### config.mk
export PLATFORM = asap7
export DESIGN_NAME = imem_loader_flat
export DESIGN_NICKNAME = d
export VERILOG_FILES = /design/src/rtl/imem_pkg.sv /design/src/rtl/imem_loader_if.sv /design/src/rtl/word_packer.sv /design/src/rtl/imem_loader.sv /design/src/flat_wrapper.sv
export SDC_FILE = /design/constraint.sdc
export NUM_CORES = 1
export LEC_CHECK = 0
export ABC_AREA = 1
export BUFFER_PORTS_ARGS = -buffer_cell BUFx2_ASAP7_75t_R
export CAP_MARGIN = 10
export CORE_AREA = 2 2 15 15.2
export CORNER = TC
export CTS_CLUSTER_SIZE = 28
export DETAILED_ROUTE_END_ITERATION = 16
export DIE_AREA = 0 0 17 17.2
export MAX_ROUTING_LAYER = M5
export PLACE_DENSITY = 0.83
export SLEW_MARGIN = 20
export SYNTH_ARGS = -nofsm -noshare
export SYNTH_HDL_FRONTEND = slang
export SYNTH_SLANG_ARGS = --single-unit
### constraint.sdc
# times in ps, capacitances in fF
create_clock -name clk -period 530 [get_ports clk]
set_input_delay 53 -clock clk [delete_from_list [all_inputs] [get_ports clk]]
set_output_delay 53 -clock clk [all_outputs]
set_load 5 [all_outputs]
### src/rtl/imem_pkg.sv
// rtl/imem_pkg.sv - shared types and constants for the instruction-memory loader
package imem_pkg;

    localparam int LEN_W          = 16;
    localparam int WORD_W         = 32;
    localparam int BYTES_PER_WORD = 4;

    typedef enum logic [2:0] {
        S_LEN_HI,
        S_LEN_LO,
        S_DATA,
        S_FLUSH,
        S_DONE,
        S_ERROR
    } loader_state_t;

endpackage

### src/rtl/imem_loader_if.sv
// rtl/imem_loader_if.sv - byte stream in and instruction-memory write port out
interface imem_loader_if
    import imem_pkg::*;
#(
    parameter int ADDR_W = 8
) ();

    logic [7:0]        byte_data;
    logic              byte_valid;
    logic              byte_ready;
    logic              mem_we;
    logic [ADDR_W-1:0] mem_addr;
    logic [WORD_W-1:0] mem_wdata;

    // Host/memory side: supplies bytes, observes writes
    modport master (
        output byte_data,
        output byte_valid,
        input  byte_ready,
        input  mem_we,
        input  mem_addr,
        input  mem_wdata
    );

    // Loader side: consumes bytes, drives writes
    modport slave (
        input  byte_data,
        input  byte_valid,
        output byte_ready,
        output mem_we,
        output mem_addr,
        output mem_wdata
    );

endinterface

### src/rtl/word_packer.sv
// rtl/word_packer.sv - packs four big-endian bytes into one 32-bit word
module word_packer
    import imem_pkg::*;
(
    input  logic              clk,
    input  logic              rst,
    input  logic              clear_i,
    input  logic              byte_en_i,
    input  logic [7:0]        byte_data_i,
    output logic              word_valid_o,
    output logic [WORD_W-1:0] word_o
);

    logic [1:0]          idx_q, idx_d;
    logic [WORD_W-9:0]   shift_q, shift_d;

    // Byte index and shift register advance on each accepted byte; clear wins
    always_comb begin
        idx_d   = idx_q;
        shift_d = shift_q;
        if (clear_i) begin
            idx_d   = '0;
            shift_d = '0;
        end else if (byte_en_i) begin
            idx_d   = idx_q + 2'd1;
            shift_d = {shift_q[WORD_W-17:0], byte_data_i};
        end
    end

    // State registers
    always_ff @(posedge clk or posedge rst) begin
        if (rst) begin
            idx_q   <= '0;
            shift_q <= '0;
        end else begin
            idx_q   <= idx_d;
            shift_q <= shift_d;
        end
    end

    // The fourth byte completes the word combinationally so the top can register it
    assign word_valid_o = byte_en_i && !clear_i && (idx_q == 2'(BYTES_PER_WORD - 1));
    assign word_o       = {shift_q, byte_data_i};

endmodule

### src/rtl/imem_loader.sv
// rtl/imem_loader.sv - length-prefixed boot loader that fills instruction memory
module imem_loader
    import imem_pkg::*;
#(
    parameter int ADDR_W = 8
) (
    input  logic             clk,
    input  logic             reset,
    input  logic             start,
    imem_loader_if.slave     bus,
    output logic             cpu_hold,
    output logic             done,
    output logic             error,
    output logic [LEN_W-1:0] words_loaded
);

    // Largest legal LEN is the full memory capacity; one extra bit holds 2^ADDR_W
    localparam logic [LEN_W:0] CAPACITY = (LEN_W + 1)'(1) << ADDR_W;

    loader_state_t     state_q, state_d;
    logic [LEN_W-1:0]  len_q, len_d;
    logic [LEN_W-1:0]  widx_q, widx_d;
    logic              mem_we_q, mem_we_d;
    logic [ADDR_W-1:0] mem_addr_q, mem_addr_d;
    logic [WORD_W-1:0] mem_wdata_q, mem_wdata_d;
    logic [LEN_W-1:0]  wl_q, wl_d;

    logic              ready_c;
    logic              pack_clear;
    logic              pack_en;
    logic              word_valid;
    logic [WORD_W-1:0] word;
    logic [LEN_W-1:0]  len_full;

    // Only DATA feeds the packer; ready is always high there, so valid alone means accept
    assign pack_en  = (state_q == S_DATA) && bus.byte_valid;
    assign len_full = {len_q[LEN_W-1:8], bus.byte_data};

    word_packer u_packer (
        .clk          (clk),
        .rst          (reset),
        .clear_i      (pack_clear),
        .byte_en_i    (pack_en),
        .byte_data_i  (bus.byte_data),
        .word_valid_o (word_valid),
        .word_o       (word)
    );

    // Next-state, memory-port and counter logic
    always_comb begin
        state_d     = state_q;
        len_d       = len_q;
        widx_d      = widx_q;
        mem_we_d    = 1'b0;
        mem_addr_d  = mem_addr_q;
        mem_wdata_d = mem_wdata_q;
        wl_d        = wl_q;
        pack_clear  = 1'b0;
        ready_c     = 1'b0;

        if (mem_we_q && (wl_q != {LEN_W{1'b1}})) begin
            wl_d = wl_q + 1'b1;
        end

        case (state_q)
            S_LEN_HI: begin
                ready_c = 1'b1;
                if (bus.byte_valid) begin
                    len_d[LEN_W-1:8] = bus.byte_data;
                    state_d          = S_LEN_LO;
                end
            end
            S_LEN_LO: begin
                ready_c = 1'b1;
                if (bus.byte_valid) begin
                    len_d[7:0] = bus.byte_data;
                    if (len_full == '0) begin
                        state_d = S_DONE;
                    end else if ({1'b0, len_full} > CAPACITY) begin
                        state_d = S_ERROR;
                    end else begin
                        state_d    = S_DATA;
                        widx_d     = '0;
                        pack_clear = 1'b1;
                    end
                end
            end
            S_DATA: begin
                ready_c = 1'b1;
                if (word_valid) begin
                    mem_we_d    = 1'b1;
                    mem_addr_d  = widx_q[ADDR_W-1:0];
                    mem_wdata_d = word;
                    widx_d      = widx_q + 1'b1;
                    if (widx_q == len_q - 1'b1) begin
                        state_d = S_FLUSH;
                    end
                end
            end
            S_FLUSH: begin
                state_d = S_DONE;
            end
            S_DONE, S_ERROR: begin
                if (start) begin
                    state_d    = S_LEN_HI;
                    len_d      = '0;
                    widx_d     = '0;
                    wl_d       = '0;
                    pack_clear = 1'b1;
                end
            end
            default: begin
                state_d = S_LEN_HI;
            end
        endcase
    end

    // State and datapath registers
    always_ff @(posedge clk or posedge reset) begin
        if (reset) begin
            state_q     <= S_LEN_HI;
            len_q       <= '0;
            widx_q      <= '0;
            mem_we_q    <= 1'b0;
            mem_addr_q  <= '0;
            mem_wdata_q <= '0;
            wl_q        <= '0;
        end else begin
            state_q     <= state_d;
            len_q       <= len_d;
            widx_q      <= widx_d;
            mem_we_q    <= mem_we_d;
            mem_addr_q  <= mem_addr_d;
            mem_wdata_q <= mem_wdata_d;
            wl_q        <= wl_d;
        end
    end

    assign bus.byte_ready = ready_c;
    assign bus.mem_we     = mem_we_q;
    assign bus.mem_addr   = mem_addr_q;
    assign bus.mem_wdata  = mem_wdata_q;

    // CPU is released only once the final write has left the port
    assign cpu_hold     = (state_q != S_DONE);
    assign done         = (state_q == S_DONE);
    assign error        = (state_q == S_ERROR);
    assign words_loaded = wl_q;

endmodule

### src/flat_wrapper.sv
// flat-port wrapper written by rule: the top's interface ports become plain ports
module imem_loader_flat import imem_pkg::*;
#(
    parameter int ADDR_W = 8
)
  (clk, reset, start, cpu_hold, done, error, words_loaded, bus_byte_data, bus_byte_valid, bus_byte_ready, bus_mem_we, bus_mem_addr, bus_mem_wdata);
  imem_loader_if #(.ADDR_W(ADDR_W)) bus_i ();
  input  logic clk;
  input  logic reset;
  input  logic start;
  output logic cpu_hold;
  output logic done;
  output logic error;
  output logic [LEN_W-1:0] words_loaded;
  input wire logic [$bits(bus_i.byte_data)-1:0] bus_byte_data;
  input wire logic [$bits(bus_i.byte_valid)-1:0] bus_byte_valid;
  output wire logic [$bits(bus_i.byte_ready)-1:0] bus_byte_ready;
  output wire logic [$bits(bus_i.mem_we)-1:0] bus_mem_we;
  output wire logic [$bits(bus_i.mem_addr)-1:0] bus_mem_addr;
  output wire logic [$bits(bus_i.mem_wdata)-1:0] bus_mem_wdata;
  assign bus_i.byte_data = bus_byte_data;
  assign bus_i.byte_valid = bus_byte_valid;
  assign bus_byte_ready = bus_i.byte_ready;
  assign bus_mem_we = bus_i.mem_we;
  assign bus_mem_addr = bus_i.mem_addr;
  assign bus_mem_wdata = bus_i.mem_wdata;
  imem_loader #(.ADDR_W(ADDR_W)) u_core (.clk(clk), .reset(reset), .start(start), .bus(bus_i), .cpu_hold(cpu_hold), .done(done), .error(error), .words_loaded(words_loaded));
endmodule
Yosys cells after proc, flatten, opt, wreduce, memory -nomap -nowiden --
Cells that the tools add are included.
Word-level totals: input port bits 12, register bits after elaboration 118, output and inout bits 61, logic and storage cells 81
Cells by class: add/sub/neg operators 4, mux-type cells 32, $lt $le $gt $ge 1, eq/ne operators 16, reduce and logical (&&, ||, !) cells 18
Operator list (count):
- two-way mux 16 bit | 8
- two-way mux 24 bit | 2
- one-hot mux 16 bit (3 select lines) | 1
- adder 16 x 1 -> 16 bit, second input constant | 2
- one-hot mux 8 bit (2 select lines) | 2
- two-way mux 3 bit | 7
- equality test 16 bit | 1
- > comparator 16 x 9 -> 1 bit, second input constant | 1
- logical NOT 16 bit | 1
- != test 16 bit, second input constant | 1
- subtractor 16 x 1 -> 16 bit, second input constant | 1
- one-hot mux 3 bit (5 select lines) | 1
- != test 2 bit, second input constant | 7
- two-way mux 8 bit | 1
- two-way mux 1 bit | 7
- equality test 3 x 2 -> 1 bit, second input constant | 2
- equality test 3 bit, second input constant | 2
- AND reduction 3 bit | 2
- AND reduction 6 bit | 1
- nonzero test 2 bit | 3
- AND reduction 5 bit | 1
- logical AND 1 bit | 4
- two-way mux 2 bit | 2
- equality test 3 x 1 -> 1 bit, second input constant | 1
- 10 further kinds | 10

Depth between registers and ports, before layout --
Gate-level depths: netlist (run 1).
depth after elaboration 10, depth in mapped cells 13, mapped depth without buffers 13

Cells and area by module --
Synthesis (run 1) repeated with hierarchy kept, for this count alone.
Unflattened totals: cells, all modules 722, area, all modules 98.342 µm²
By module, submodules not included:
- imem_loader | times used 1, cells an instance 612, area each 80.817 µm², seq. area each 34.875 µm²
- word_packer | times used 1, cells an instance 110, area each 17.525 µm², seq. area each 9.856 µm²

Least setup slack after synthesis (run 1) --
No wires, ideal clock.
path kind register -> register, from register u_core.len_q[10], to register u_core.u_packer.shift_q[0], period minus slack after synthesis 329.5 ps, path slack 200.5 ps, path buffers 1, arrival time 310.8 ps, data required time 511.2 ps, library setup time 18.8 ps, cell stages (with the launch flop) 13, cells stage by stage DFFASRHQNx1 > NAND2x2 > NOR2x2 > AND3x1 > INVx1 > AO21x1 > INVx1 > AND2x4 > NOR2x2 > NOR2x2 > NAND2x2 > BUFx6f > OA21x2
On the way: longest elaborated chain between the ends 6, elaborated cells between the ends (all ways) 8, classes of those cells order compare (1); mux (5); reduce/logical (2)
Ends and longest elaborated chain:
- from (decl) | line imem_loader.sv:21 | logic [LEN_W-1:0] len_q, len_d;
- from (signal assigned) | line imem_loader.sv:130 | len_q <= len_d;
- > comparator 16 x 9 -> 1 bit | line imem_loader.sv:79 | end else if ({1'b0, len_full} > CAPACITY) begin
- two-way mux 1 bit | line imem_loader.sv:79
- two-way mux 1 bit (*) | line imem_loader.sv:77 | if (len_full == '0) begin
- two-way mux 1 bit (*) | line imem_loader.sv:75 | if (bus.byte_valid) begin
- one-hot mux 1 bit (2 select lines) (*) | line imem_loader.sv:65 | case (state_q)
- two-way mux 24 bit or nonzero test 2 bit (tied branches)
- to (signal assigned) | line word_packer.sv:37 | shift_q <= shift_d;
- to (decl) | line word_packer.sv:15 | logic [WORD_W-9:0] shift_q, shift_d;
Every way passes the cells marked *; elsewhere a longest branch is shown, timed or not. A chain may end at the register's enable or synchronous reset.

Worst setup path in the final report (run 1) --
from register u_core.len_q[10], to register u_core.u_packer.shift_q[6]
Same word-level chain as after synthesis.

==> flow_summary_export.csv, run 1 <==
group,metric,value,unit
yosys,yosysMostFrequentCell,"INVx1",
placement,port_buffers,72,
yosys,yosysSeqAreaShare,0.437,
power_and_ir_drop,p_int,0.733,mW
timing,timing.final.crit_share,0.797,
grt,grt_use_total,0.102,
clock_network,cts_buffers,17,
timing,fin_skew,8.50,ps
floorplan,pin_count,73,
power_and_ir_drop,p_leak,90.2,nW
floorplan,design.die.area,292,um2
timing,relSlewSlack,0.241,
route,vias_per_cell,6.44,
clock_network,clkSinkCount,118,
timing,tightest_slew,243,ps
job,drv_cap,0,
timing,hold_viol_final,0,
clock_network,clock_path_buffers,2,
route,ant_nets,0,
yosys,yosysTopAreaCell,"DFFASRHQNx1",
grt,grt_pass1_wl,3010,um
clock_network,htreeDepth,4,
yosys,synth_top_area_share,0.437,
yosys,synthTopCellsByArea,"DFFASRHQNx1, NOR2x1, AO21x1",
power_and_ir_drop,p_per_area,10900,nW/um2
clock_network,cts_root_buf,"BUFx4",
grt,grt-ovfl-total,0,
yosys,yosys.cell_types.count,29,
cells_and_area,area_delta_synth_final,16.4,%
placement,dpl_cell_area,113,um2
yosys,syn_area_per_cell,0.130,um2
yosys,syn_inst,787,
critical_path,startpoint_type,"flop",
cells_and_area,final_cell_area,119,um2
yosys,synth-warning-count,1,
timing,final-setup-viol-count,0,
floorplan,core,167,um2
route,drtIter0Drc,160,
cells_and_area,n_fill_cell,897,
power_and_ir_drop,irDropWorstVdd,3760,uV
grt,grt_pass1_vias,6218,
critical_path,crit_type,"flop to flop",
run_status,status,"completed",
yosys,synth.top_cells.by_count,"INVx1, DFFASRHQNx1, NOR2x1, AO21x1, AND3x1",
power_and_ir_drop,netSwitchingPower,0.567,mW
route,dr.pass1.iters,4,
hold_path,hold_class,"primary input to asynchronous set/reset pin",
yosys,synthArstFlopShare,1.00,
timing,rsz0062_at_grt,"no",
floorplan,row_count,48,
yosys,ys_ff_latch,118,
power_and_ir_drop,p_clk_frac,0.221,
grt,use_m3,0.158,
grt,gr-usage-m4,0.0227,
timing,slew_violations,0,
timing,finalSetupTns,0,ps
clock_network,cts_tree,"done",
cells_and_area,num_antenna_cells,0,
grt,grt-busiest-layer,"M2",
cells_and_area,drive_above_1_share,0.216,
cells_and_area,multi_input_area,48.4,um2
clock_network,path_clk_slew,15,ps
critical_path,cp.required,592,ps
route,vias,7000,
floorplan,initial_core_util,0.611,
power_and_ir_drop,switching_share,0.436,
route,drcViolationCount,0,
floorplan,die_w,17,um
route,wl_per_cell,1.70,um
clock_network,cts_setup_buffers,0,
critical_path,crit_arrival,485,ps
power_and_ir_drop,pwr-share-comb,0.479,
grt,grt_max_degree,73,
timing,min_period,422,ps
grt,use_m2,0.180,
critical_path,cp_max_fo,25,
cells_and_area,seq_area,44.7,um2
critical_path,end_kind,"flop",
placement,post-dp-hpwl,1370,um
timing,fmax,2370,MHz
floorplan,die_y,17.2,um
yosys,syn_area,102,um2
cells_and_area,fin_nets,990,
yosys,synthFlopType,"DFFASRHQNx1",
clock_network,clk_latency,86,ps
power_and_ir_drop,seqPwrFrac,0.300,
route,wl,1850,um
placement,gpl.final_weighted_congestion,0.648,
[registers in the layout, summed over array words and instances, names as in the netlist]
| register | count |
|---|---|
| u_core.bus.mem_we | 1 |
| u_core.words_loaded | 16 |
| u_core.state_q | 3 |
| u_core.bus.mem_wdata | 32 |
| u_core.u_packer.shift_q | 24 |
| u_core.u_packer.idx_q | 2 |
| u_core.bus.mem_addr | 8 |
| u_core.len_q | 16 |
| u_core.widx_q | 16 |
[cell families (layout without fill, tap and decap cells)]
family	count (synthesis)	after routing	share of synthesized area
DFF	118	118	0.437
buffers and inverters	174	261	0.0885
xor gates and xnor gates	21	21	0.0329
AOI/OAI and AO/OA	166	166	0.161
and+or+nand+nor	307	307	0.280
other	1	118	0.000428
[per-stage QoR]
step	setup slack [ps]	total power [mW]	std cells	hold WS [ps]	utilization
CTS	107	1.30	1086	0.173	0.711
detailed placement	110	1.02	1046	63.5	0.677
global placement	115	1.01	1046	62.5	0.677
finish	108	1.30	1087	3.52	0.712
floorplan	161	0.937	904	59.5	-
global route	88.4	1.35	1087	8.85	0.712
[worst max-delay path, stage by stage, from the launching register on]
cell	delay (ps)
DFFASRHQNx1	85
NAND2x2	37
NOR2x2	16
AND3x1	18
INVx1	8
AO21x1	18
INVx1	11
AND2x4	21
NOR2x2	18
NOR2x2	50
NAND2x2	73
OA21x2	36
[cell usage in the layout, fill, tap and decap left out, types with 2 or more instances in the layout]
cell | netlist | layout
INVx1 | 138 | 137
DFFASRHQNx1 | 118 | 118
TIEHIx1 | 1 | 118
NOR2x1 | 117 | 117
AO21x1 | 86 | 86
BUFx2 | 22 | 83
AND3x1 | 63 | 63
NAND2x1 | 59 | 59
OA21x2 | 35 | 35
OAI21x1 | 30 | 30
AND2x2 | 21 | 21
BUFx10 | 0 | 18
XOR2x2 | 17 | 17
OR3x1 | 16 | 16
AOI21x1 | 14 | 14
NAND3x1 | 10 | 10
INVx3 | 1 | 6
INVx2 | 5 | 5
NAND2x2 | 5 | 5
NOR2x2 | 5 | 5
XNOR2x2 | 4 | 4
NOR3x1 | 4 | 4
OR4x1 | 3 | 3
BUFx8 | 0 | 2
INVx4 | 0 | 2
INVx6 | 0 | 2
BUFx6f | 6 | 2
BUFx3 | 2 | 2
[area by class of cell]
cell class | instances | area share
Inverter | 144 | 0.0540
Multi-Input combinational cell | 494 | 0.407
Clock buffer | 23 | 0.0359
Timing Repair Buffer | 85 | 0.0535
Tie cell | 118 | 0.0434
Sequential cell | 118 | 0.376
Clock inverter | 9 | 0.00674
Tap cell | 96 | 0.0235
[routing by layer]
metal / part of all wire / wire length, um / vias up
M7: 0 / 0 / -
M6: 0 / 0 / 0
M5: 0.022 / 40 / 0
M4: 0.10 / 184 / 54
M3: 0.50 / 930 / 450
M2: 0.37 / 689 / 3763
M1: - / - / 2733
[worst paths after layout]
path | start | endpoint | slack (ps) | cells past startpoint
worst min register to register | u_core.words_loaded[3] | u_core.words_loaded[3] | 64 | 1
worst max register to register | u_core.len_q[10] | u_core.u_packer.shift_q[6] | 108 | 11
worst min-delay path | reset | u_core.bus.mem_wdata[30] | 4 | 2
max in group asynchronous | reset | u_core.words_loaded[11] | 363 | 3
min in group clk | bus_byte_data[5] | u_core.bus.mem_wdata[5] | 13 | 3
worst max-delay path | u_core.len_q[10] | u_core.u_packer.shift_q[6] | 108 | 11
[power groups by stage]
stage | Combinational [mW] | Clock (mW) | Sequential (mW)
after floorplan | 0.550 | 0 | 0.387
after global placement | 0.618 | 0 | 0.394
after detailed placement | 0.622 | 0 | 0.395
after CTS | 0.625 | 0.289 | 0.391
after global routing | 0.653 | 0.298 | 0.396
final | 0.622 | 0.288 | 0.390
[timing repair]
action | CTS | global route
endpoints found under the hold margin | 8 | 1
resized for setup | 0 | 0
hold buffers | 8 | 1
Note: power is estimated with default switching activity, not from simulation.
==> inputs of run 2 (changes only) <==
--- a/config.mk
+++ b/config.mk
@@ -8,13 +8,13 @@
 export ABC_AREA = 1
 export BUFFER_PORTS_ARGS = -buffer_cell BUFx2_ASAP7_75t_R
 export CAP_MARGIN = 10
-export CORE_AREA = 2 2 15 15.2
+export CORE_AREA = 2 2 15.9 16.1
 export CORNER = TC
 export CTS_CLUSTER_SIZE = 28
 export DETAILED_ROUTE_END_ITERATION = 16
-export DIE_AREA = 0 0 17 17.2
+export DIE_AREA = 0 0 17.9 18.1
 export MAX_ROUTING_LAYER = M5
-export PLACE_DENSITY = 0.83
+export PLACE_DENSITY = 0.77
 export SLEW_MARGIN = 20
 export SYNTH_ARGS = -nofsm -noshare
 export SYNTH_HDL_FRONTEND = slang
==> constraint.sdc (replaced) <==
# times in ps, capacitances in fF
create_clock -name clk -period 350 [get_ports clk]
set_input_delay 35 -clock clk [delete_from_list [all_inputs] [get_ports clk]]
set_output_delay 35 -clock clk [all_outputs]
set_load 5 [all_outputs]
==> run 2 against run 1 <==
Combinational power rose by 66%. Cell count rose by 4.2%. Highest routed layer unchanged. Non-clock buffer count rose by 39. Critical path type unchanged. Critical path depth rose by 2. Largest cell class unchanged. Sequential share of layout area fell by 1.3 points. Via count rose by 2.9%. Wire length rose by 10%. Clock skew fell by 2.0 ps.
==> flow_summary_export.csv, run 2 (same netlist as run 1, synthesis figures left out) <==
group,metric,value,unit
critical_path,end_kind,"flop",
cells_and_area,fin_nets,1030,
clock_network,cts_buffers,17,
hold_path,hold_class,"primary input to flop",
floorplan,design.die.area,324,um2
route,wl_per_cell,1.79,um
job,drv_cap,0,
critical_path,crit_arrival,400,ps
placement,dpl.cell_count,1079,
floorplan,core,190,um2
route,drcViolationCount,0,
timing,hold_viol_final,0,
timing,fin_skew,6.47,ps
critical_path,startpoint_type,"flop",
cells_and_area,drive_above_1_share,0.248,
placement,post-dp-hpwl,1500,um
clock_network,cts_root_buf,"BUFx4",
cells_and_area,multi_input_area,48.7,um2
power_and_ir_drop,irDropWorstVdd,5540,uV
grt,gr-usage-m4,0.0218,
timing,finalSetupTns,0,ps
power_and_ir_drop,p_leak,95.6,nW
timing,min_period,338,ps
cells_and_area,largest_reg_flops,32,
placement,dpl_cell_area,116,um2
timing,hold_slack,7.81,ps
route,ant_nets,0,
floorplan,die_w,17.9,um
floorplan,die_y,18.1,um
cells_and_area,final_cell_area,123,um2
grt,use_m2,0.177,
timing,rsz0062_at_grt,"no",
grt,grt_pass1_vias,6692,
route,wl,2030,um
clock_network,clkSinkCount,118,
clock_network,clk_latency,84,ps
timing,timing.final.crit_share,0.966,
critical_path,cp_max_fo,4,
critical_path,cp.required,412,ps
cells_and_area,n_fill_cell,1049,
critical_path,rr_startpoint,"u_core.len_q[6]",
power_and_ir_drop,p_per_area,16700,nW/um2
cells_and_area,mostFrequentLayoutCell,"INVx1",
grt,grt_pass1_wl,3280,um
grt,use_m3,0.160,
placement,gpl.final_weighted_congestion,0.634,
floorplan,row_count,51,
timing,relSlewSlack,0.486,
floorplan,initial_core_util,0.537,
cells_and_area,layout_common_cells,"INVx1, DFFASRHQNx1, TIEHIx1, NOR2x1, BUFx2",
cells_and_area,seq_area,44.7,um2
floorplan,pin_count,73,
critical_path,r2r_cells,13,
route,drtIter0Drc,156,
clock_network,htreeDepth,4,
route,vias,7201,
route,vias_per_cell,6.36,
cells_and_area,num_antenna_cells,0,
clock_network,clock_path_buffers,2,
placement,port_buffers,72,
grt,grt_use_total,0.101,
clock_network,path_clk_slew,16,ps
placement,pre_cts_slack,-1.80,ps
cells_and_area,instances_no_fill,1133,
critical_path,crit_path_start,"u_core.len_q[6]",
hold_path,min-delay-start,"bus_byte_data[7]",
grt,grt_max_degree,64,
critical_path,crit_type,"flop to flop",
cells_and_area,area_delta_synth_final,20.4,%
grt,grt-ovfl-total,0,
timing,tightest_slew,164,ps
grt,grt-busiest-layer,"M2",
timing,slew_violations,0,
timing,fmax,2960,MHz
run_status,status,"completed",
clock_network,cts_tree,"done",
route,dr.pass1.iters,4,
timing,final-setup-viol-count,0,
hold_path,holdPathStages,4,
timing,fin_ws,11.9,ps
-- run 2: cell types whose count changed in the layout (fill, tap and decap cells not counted), sizes merged --
cell and delta:
INV -2, BUF +40, NAND2 +1, CKINVDC +1
-- run 2: layout make-up --
| cell class | count | area share |
|---|---|---|
| inverter | 144 | 0.0522 |
| multi-input combinational | 495 | 0.396 |
| clock inverter | 8 | 0.00758 |
| tap | 102 | 0.0242 |
| clock buffer | 24 | 0.0364 |
| timing repair buffer | 124 | 0.0789 |
| tie | 118 | 0.0419 |
| sequential | 118 | 0.363 |
-- run 2: what timing repair did --
| action | CTS | global route |
|---|---|---|
| endpoints found under the setup margin | 1 | 32 |
| gates cloned | 0 | 1 |
| pin swaps | 1 | 0 |
| hold buffers | 20 | 0 |
| endpoints found under the hold margin | 75 | 0 |
| gates resized for setup | 0 | 6 |
| setup buffers | 0 | 1 |
-- run 2: routing by layer --
metal / routed length [um] / vias up
M1: - / 2814
M2: 781 / 3927
M3: 1030 / 399
M4: 174 / 61
M5: 44 / 0
M6: 0 / 0
M7: 0 / -
-- run 2: where the power goes --
part | total [mW] | switching (mW) | leakage (nW) | internal (mW)
Sequential | 0.575 | 0.0906 | 19.2 | 0.484
Clock | 0.446 | 0.175 | 7.42 | 0.271
Combinational | 1.03 | 0.623 | 68.9 | 0.407
Total | 2.05 | 0.889 | 95.6 | 1.16
-- run 2: path summary, 6_finish.rpt --
kind	end	slack, ps
max	u_core.state_q[0]	12
max reg2reg	u_core.state_q[0]	12
min reg2reg	u_core.words_loaded[3]	61
min	u_core.len_q[15]	8
max in group asynchronous	u_core.u_packer.shift_q[11]	218
min in group asynchronous	u_core.bus.mem_wdata[25]	8
-- run 2: metrics by stage --
step	utilization	power, mW
after detailed placement	0.608	1.59
after floorplan	-	1.42
after global routing	0.647	2.12
final	0.647	2.05
after global placement	0.608	1.58
after CTS	0.645	2.04
-- run 2: worst max-delay path, cell delays in order (launching register included) --
cell and delay [ps]:
DFFASRHQNx1 72, NAND2x1 26, NOR2x1 34, NAND2x2 29
INVx1 15, NAND2x1 14, NAND2x1 17, NAND2x1 19
NOR2x1 13, NAND2x1 15, NOR2x1 15, AOI21x1 15
OAI21x1 15, NAND2x1 14
==> inputs of run 3 (changes only) <==
--- a/config.mk
+++ b/config.mk
@@ -5,16 +5,15 @@
 export SDC_FILE = /design/constraint.sdc
 export NUM_CORES = 1
 export LEC_CHECK = 0
-export ABC_AREA = 1
 export BUFFER_PORTS_ARGS = -buffer_cell BUFx2_ASAP7_75t_R
 export CAP_MARGIN = 10
-export CORE_AREA = 2 2 15.9 16.1
+export CORE_AREA = 2 2 14.9 15.1
 export CORNER = TC
 export CTS_CLUSTER_SIZE = 28
 export DETAILED_ROUTE_END_ITERATION = 16
-export DIE_AREA = 0 0 17.9 18.1
+export DIE_AREA = 0 0 16.9 17.1
 export MAX_ROUTING_LAYER = M5
-export PLACE_DENSITY = 0.77
+export PLACE_DENSITY = 0.78
 export SLEW_MARGIN = 20
 export SYNTH_ARGS = -nofsm -noshare
 export SYNTH_HDL_FRONTEND = slang
==> run 3 against run 2 <==
Via count shrank 12%. Synthesized cell count decreased by 23%. Core utilization grew 3.0 points. Power shrank 20%. Register-to-register slack worse by 3 ps. First-iteration DRC count decreased by 14%. Highest routed layer unchanged. Global-route usage decreased by 0.11 points. Worst hold slack got worse by 5.7 ps. Wire length shrank 12%. Clock skew is 0.97 ps lower. Sequential share of layout area up 4.3 points. Cell area fell by 11%. Largest cell class is now flip-flops and latches.
==> flow_summary_export.csv, run 3 <==
group,metric,value,unit
floorplan,initial_core_util,0.542,
grt,grt_max_degree,119,
hold_path,hold_class,"primary input to asynchronous set/reset pin",
critical_path,crit_arrival,403,ps
power_and_ir_drop,p_clk_frac,0.271,
route,wl,1790,um
timing,min_period,341,ps
yosys,synthFlopType,"DFFASRHQNx1",
timing,relSlewSlack,0.229,
yosys,syn_inst,607,
cells_and_area,final_util,0.677,
cells_and_area,area_delta_synth_final,24.9,%
clock_network,htreeDepth,4,
power_and_ir_drop,seqPwrFrac,0.309,
yosys,yosysSeqAreaShare,0.508,
floorplan,die_y,17.1,um
cells_and_area,fin_nets,864,
power_and_ir_drop,p_leak,86.4,nW
timing,final-setup-viol-count,0,
yosys,synth_top_area_share,0.508,
power_and_ir_drop,switching_share,0.371,
yosys,syn_area_per_cell,0.145,um2
yosys,yosysTopAreaCell,"DFFASRHQNx1",
power_and_ir_drop,irDropWorstVdd,4590,uV
cells_and_area,layout_common_cells,"DFFASRHQNx1, TIEHIx1, INVx1, BUFx2, NAND2x1",
clock_network,clk_latency,83,ps
timing,fmax,2930,MHz
placement,port_buffers,72,
placement,dpl_cell_area,103,um2
route,drtIter0Drc,134,
critical_path,cp_max_fo,5,
yosys,synthTopCellsByArea,"DFFASRHQNx1, NAND2x1, INVx1",
yosys,ys_ff_latch,118,
route,ant_nets,0,
critical_path,cp_num_buf_inv,0,
route,vias_per_cell,6.59,
yosys,synth.top_cells.by_count,"DFFASRHQNx1, INVx1, NAND2x1, OA21x2, AND3x1",
floorplan,design.die.area,289,um2
cells_and_area,largest_reg_flops,32,
timing,rsz0062_at_grt,"no",
floorplan,die_w,16.9,um
clock_network,clkSinkCount,118,
job,drv_cap,0,
critical_path,crit_chain,"OR3x1, OR4x1, OR4x2, OR4x2, OR5x1, XNOR2x1, AND2x4",
critical_path,cp_common_cell,"OR4x2",
critical_path,max_stage_delay,61,ps
cells_and_area,final_cell_area,110,um2
floorplan,core,162,um2
yosys,synth-warning-count,1,
critical_path,startpoint_type,"flop",
yosys,yosys.cell_types.count,30,
critical_path,cp.required,412,ps
power_and_ir_drop,pwr-share-comb,0.421,
route,dr.pass1.iters,4,
clock_network,cts_tree,"done",
grt,grt_pass1_vias,5874,
route,drcViolationCount,0,
timing,timing.final.crit_share,0.974,
grt,grt_pass1_wl,2920,um
run_status,status,"completed",
placement,post-dp-hpwl,1310,um
grt,grt-ovfl-total,0,
critical_path,end_kind,"flop",
critical_path,cpMaxStageDelayCell,"DFFASRHQNx1",
yosys,syn_area,88.0,um2
floorplan,row_count,47,
yosys,yosysMostFrequentCell,"DFFASRHQNx1",
clock_network,cts_resized,0,
power_and_ir_drop,p_per_area,14900,nW/um2
timing,fin_skew,5.50,ps
route,vias,6305,
route,wl_per_cell,1.87,um
timing,tightest_slew,247,ps
power_and_ir_drop,netSwitchingPower,0.610,mW
timing,slew_violations,0,
cells_and_area,num_antenna_cells,0,
cells_and_area,drive_above_1_share,0.330,
critical_path,critPathTopFamily,"simple AND/OR/NAND/NOR gates",
power_and_ir_drop,p_int,1.03,mW
floorplan,pin_count,73,
clock_network,clock_path_buffers,2,
clock_network,cts_root_buf,"BUFx4",
critical_path,crit_type,"flop to flop",
clock_network,path_clk_slew,14,ps
placement,gpl.final_weighted_congestion,0.670,
yosys,synthArstFlopShare,1.00,
timing,hold_slack,2.07,ps
timing,hold_viol_final,0,
clock_network,cts_buffers,17,
grt,grt_use_total,0.0997,
-- run 3: final cells by class --
class                           count  area, um2
Multi-Input combinational cell    358       36.8
Inverter                          102       4.49
Sequential cell                   118       44.7
Fill cell                         818       52.4
Tie cell                          118       5.16
Tap cell                           94       2.74
Clock buffer                       25       4.78
Timing Repair Buffer              137       10.9
Clock inverter                      5      0.408
-- run 3: cells by family after synthesis --
kind of cell	count (synthesis)	share of synthesized area
compound gates	126	0.158
xor+xnor	20	0.0366
buf+inv	130	0.0739
flops	118	0.508
other cells	1	0.000497
simple gates	212	0.223
-- run 3: worst min-delay path, delay by kind of cell --
family   cells  cell delay, ps
buf+inv      4              86
-- run 3: power groups by stage --
| stage | combinational, mW | sequential [mW] | clock (mW) |
|---|---|---|---|
| after CTS | 0.691 | 0.507 | 0.448 |
| after detailed placement | 0.685 | 0.514 | 0 |
| final | 0.691 | 0.507 | 0.445 |
| after global routing | 0.724 | 0.513 | 0.461 |
| after global placement | 0.674 | 0.511 | 0 |
| after floorplan | 0.541 | 0.509 | 0 |
-- run 3: path summary, 6_finish.rpt --
kind | cells after the start | slack, ps | endpoint | startpoint
worst max-delay path | 7 | 9 | u_core.words_loaded[14] | u_core.words_loaded[4]
min in group clk | 4 | 9 | u_core.state_q[2] | start
worst max register to register | 7 | 9 | u_core.words_loaded[14] | u_core.words_loaded[4]
max in group asynchronous | 4 | 265 | u_core.u_packer.shift_q[3] | reset
worst min register to register | 1 | 59 | u_core.bus.mem_addr[0] | u_core.bus.mem_addr[0]
worst min-delay path | 4 | 2 | u_core.bus.mem_wdata[30] | reset
-- run 3: routing by layer --
layer | vias to the layer above | wire length, um | GRT usage
M1 | 2403 | - | -
M2 | 3461 | 648 | 0.176
M6 | 0 | 0 | -
M3 | 383 | 879 | 0.147
M5 | 0 | 46 | 0.0218
M4 | 58 | 220 | 0.0302
M7 | - | 0 | -
-- run 3: stage by stage --
| stage | total power, mW | TNS [ps] | cells | setup slack [ps] |
|---|---|---|---|---|
| final | 1.64 | 0 | 957 | 9.21 |
| after global routing | 1.70 | 0 | 957 | 1.23 |
| after CTS | 1.65 | 0 | 953 | 8.04 |
| after detailed placement | 1.20 | -3.54 | 904 | -2.22 |
| after global placement | 1.18 | 0 | 904 | 3.95 |
| after floorplan | 1.05 | -33.1 | 724 | -14.9 |
-- run 3: what timing repair did --
action | 4_1_cts | 5_1_grt
pin swaps | 3 | 1
endpoints found under the setup margin | 2 | 1
hold endpoints to repair | 30 | 12
hold buffers | 17 | 4
setup buffers | 2 | 0
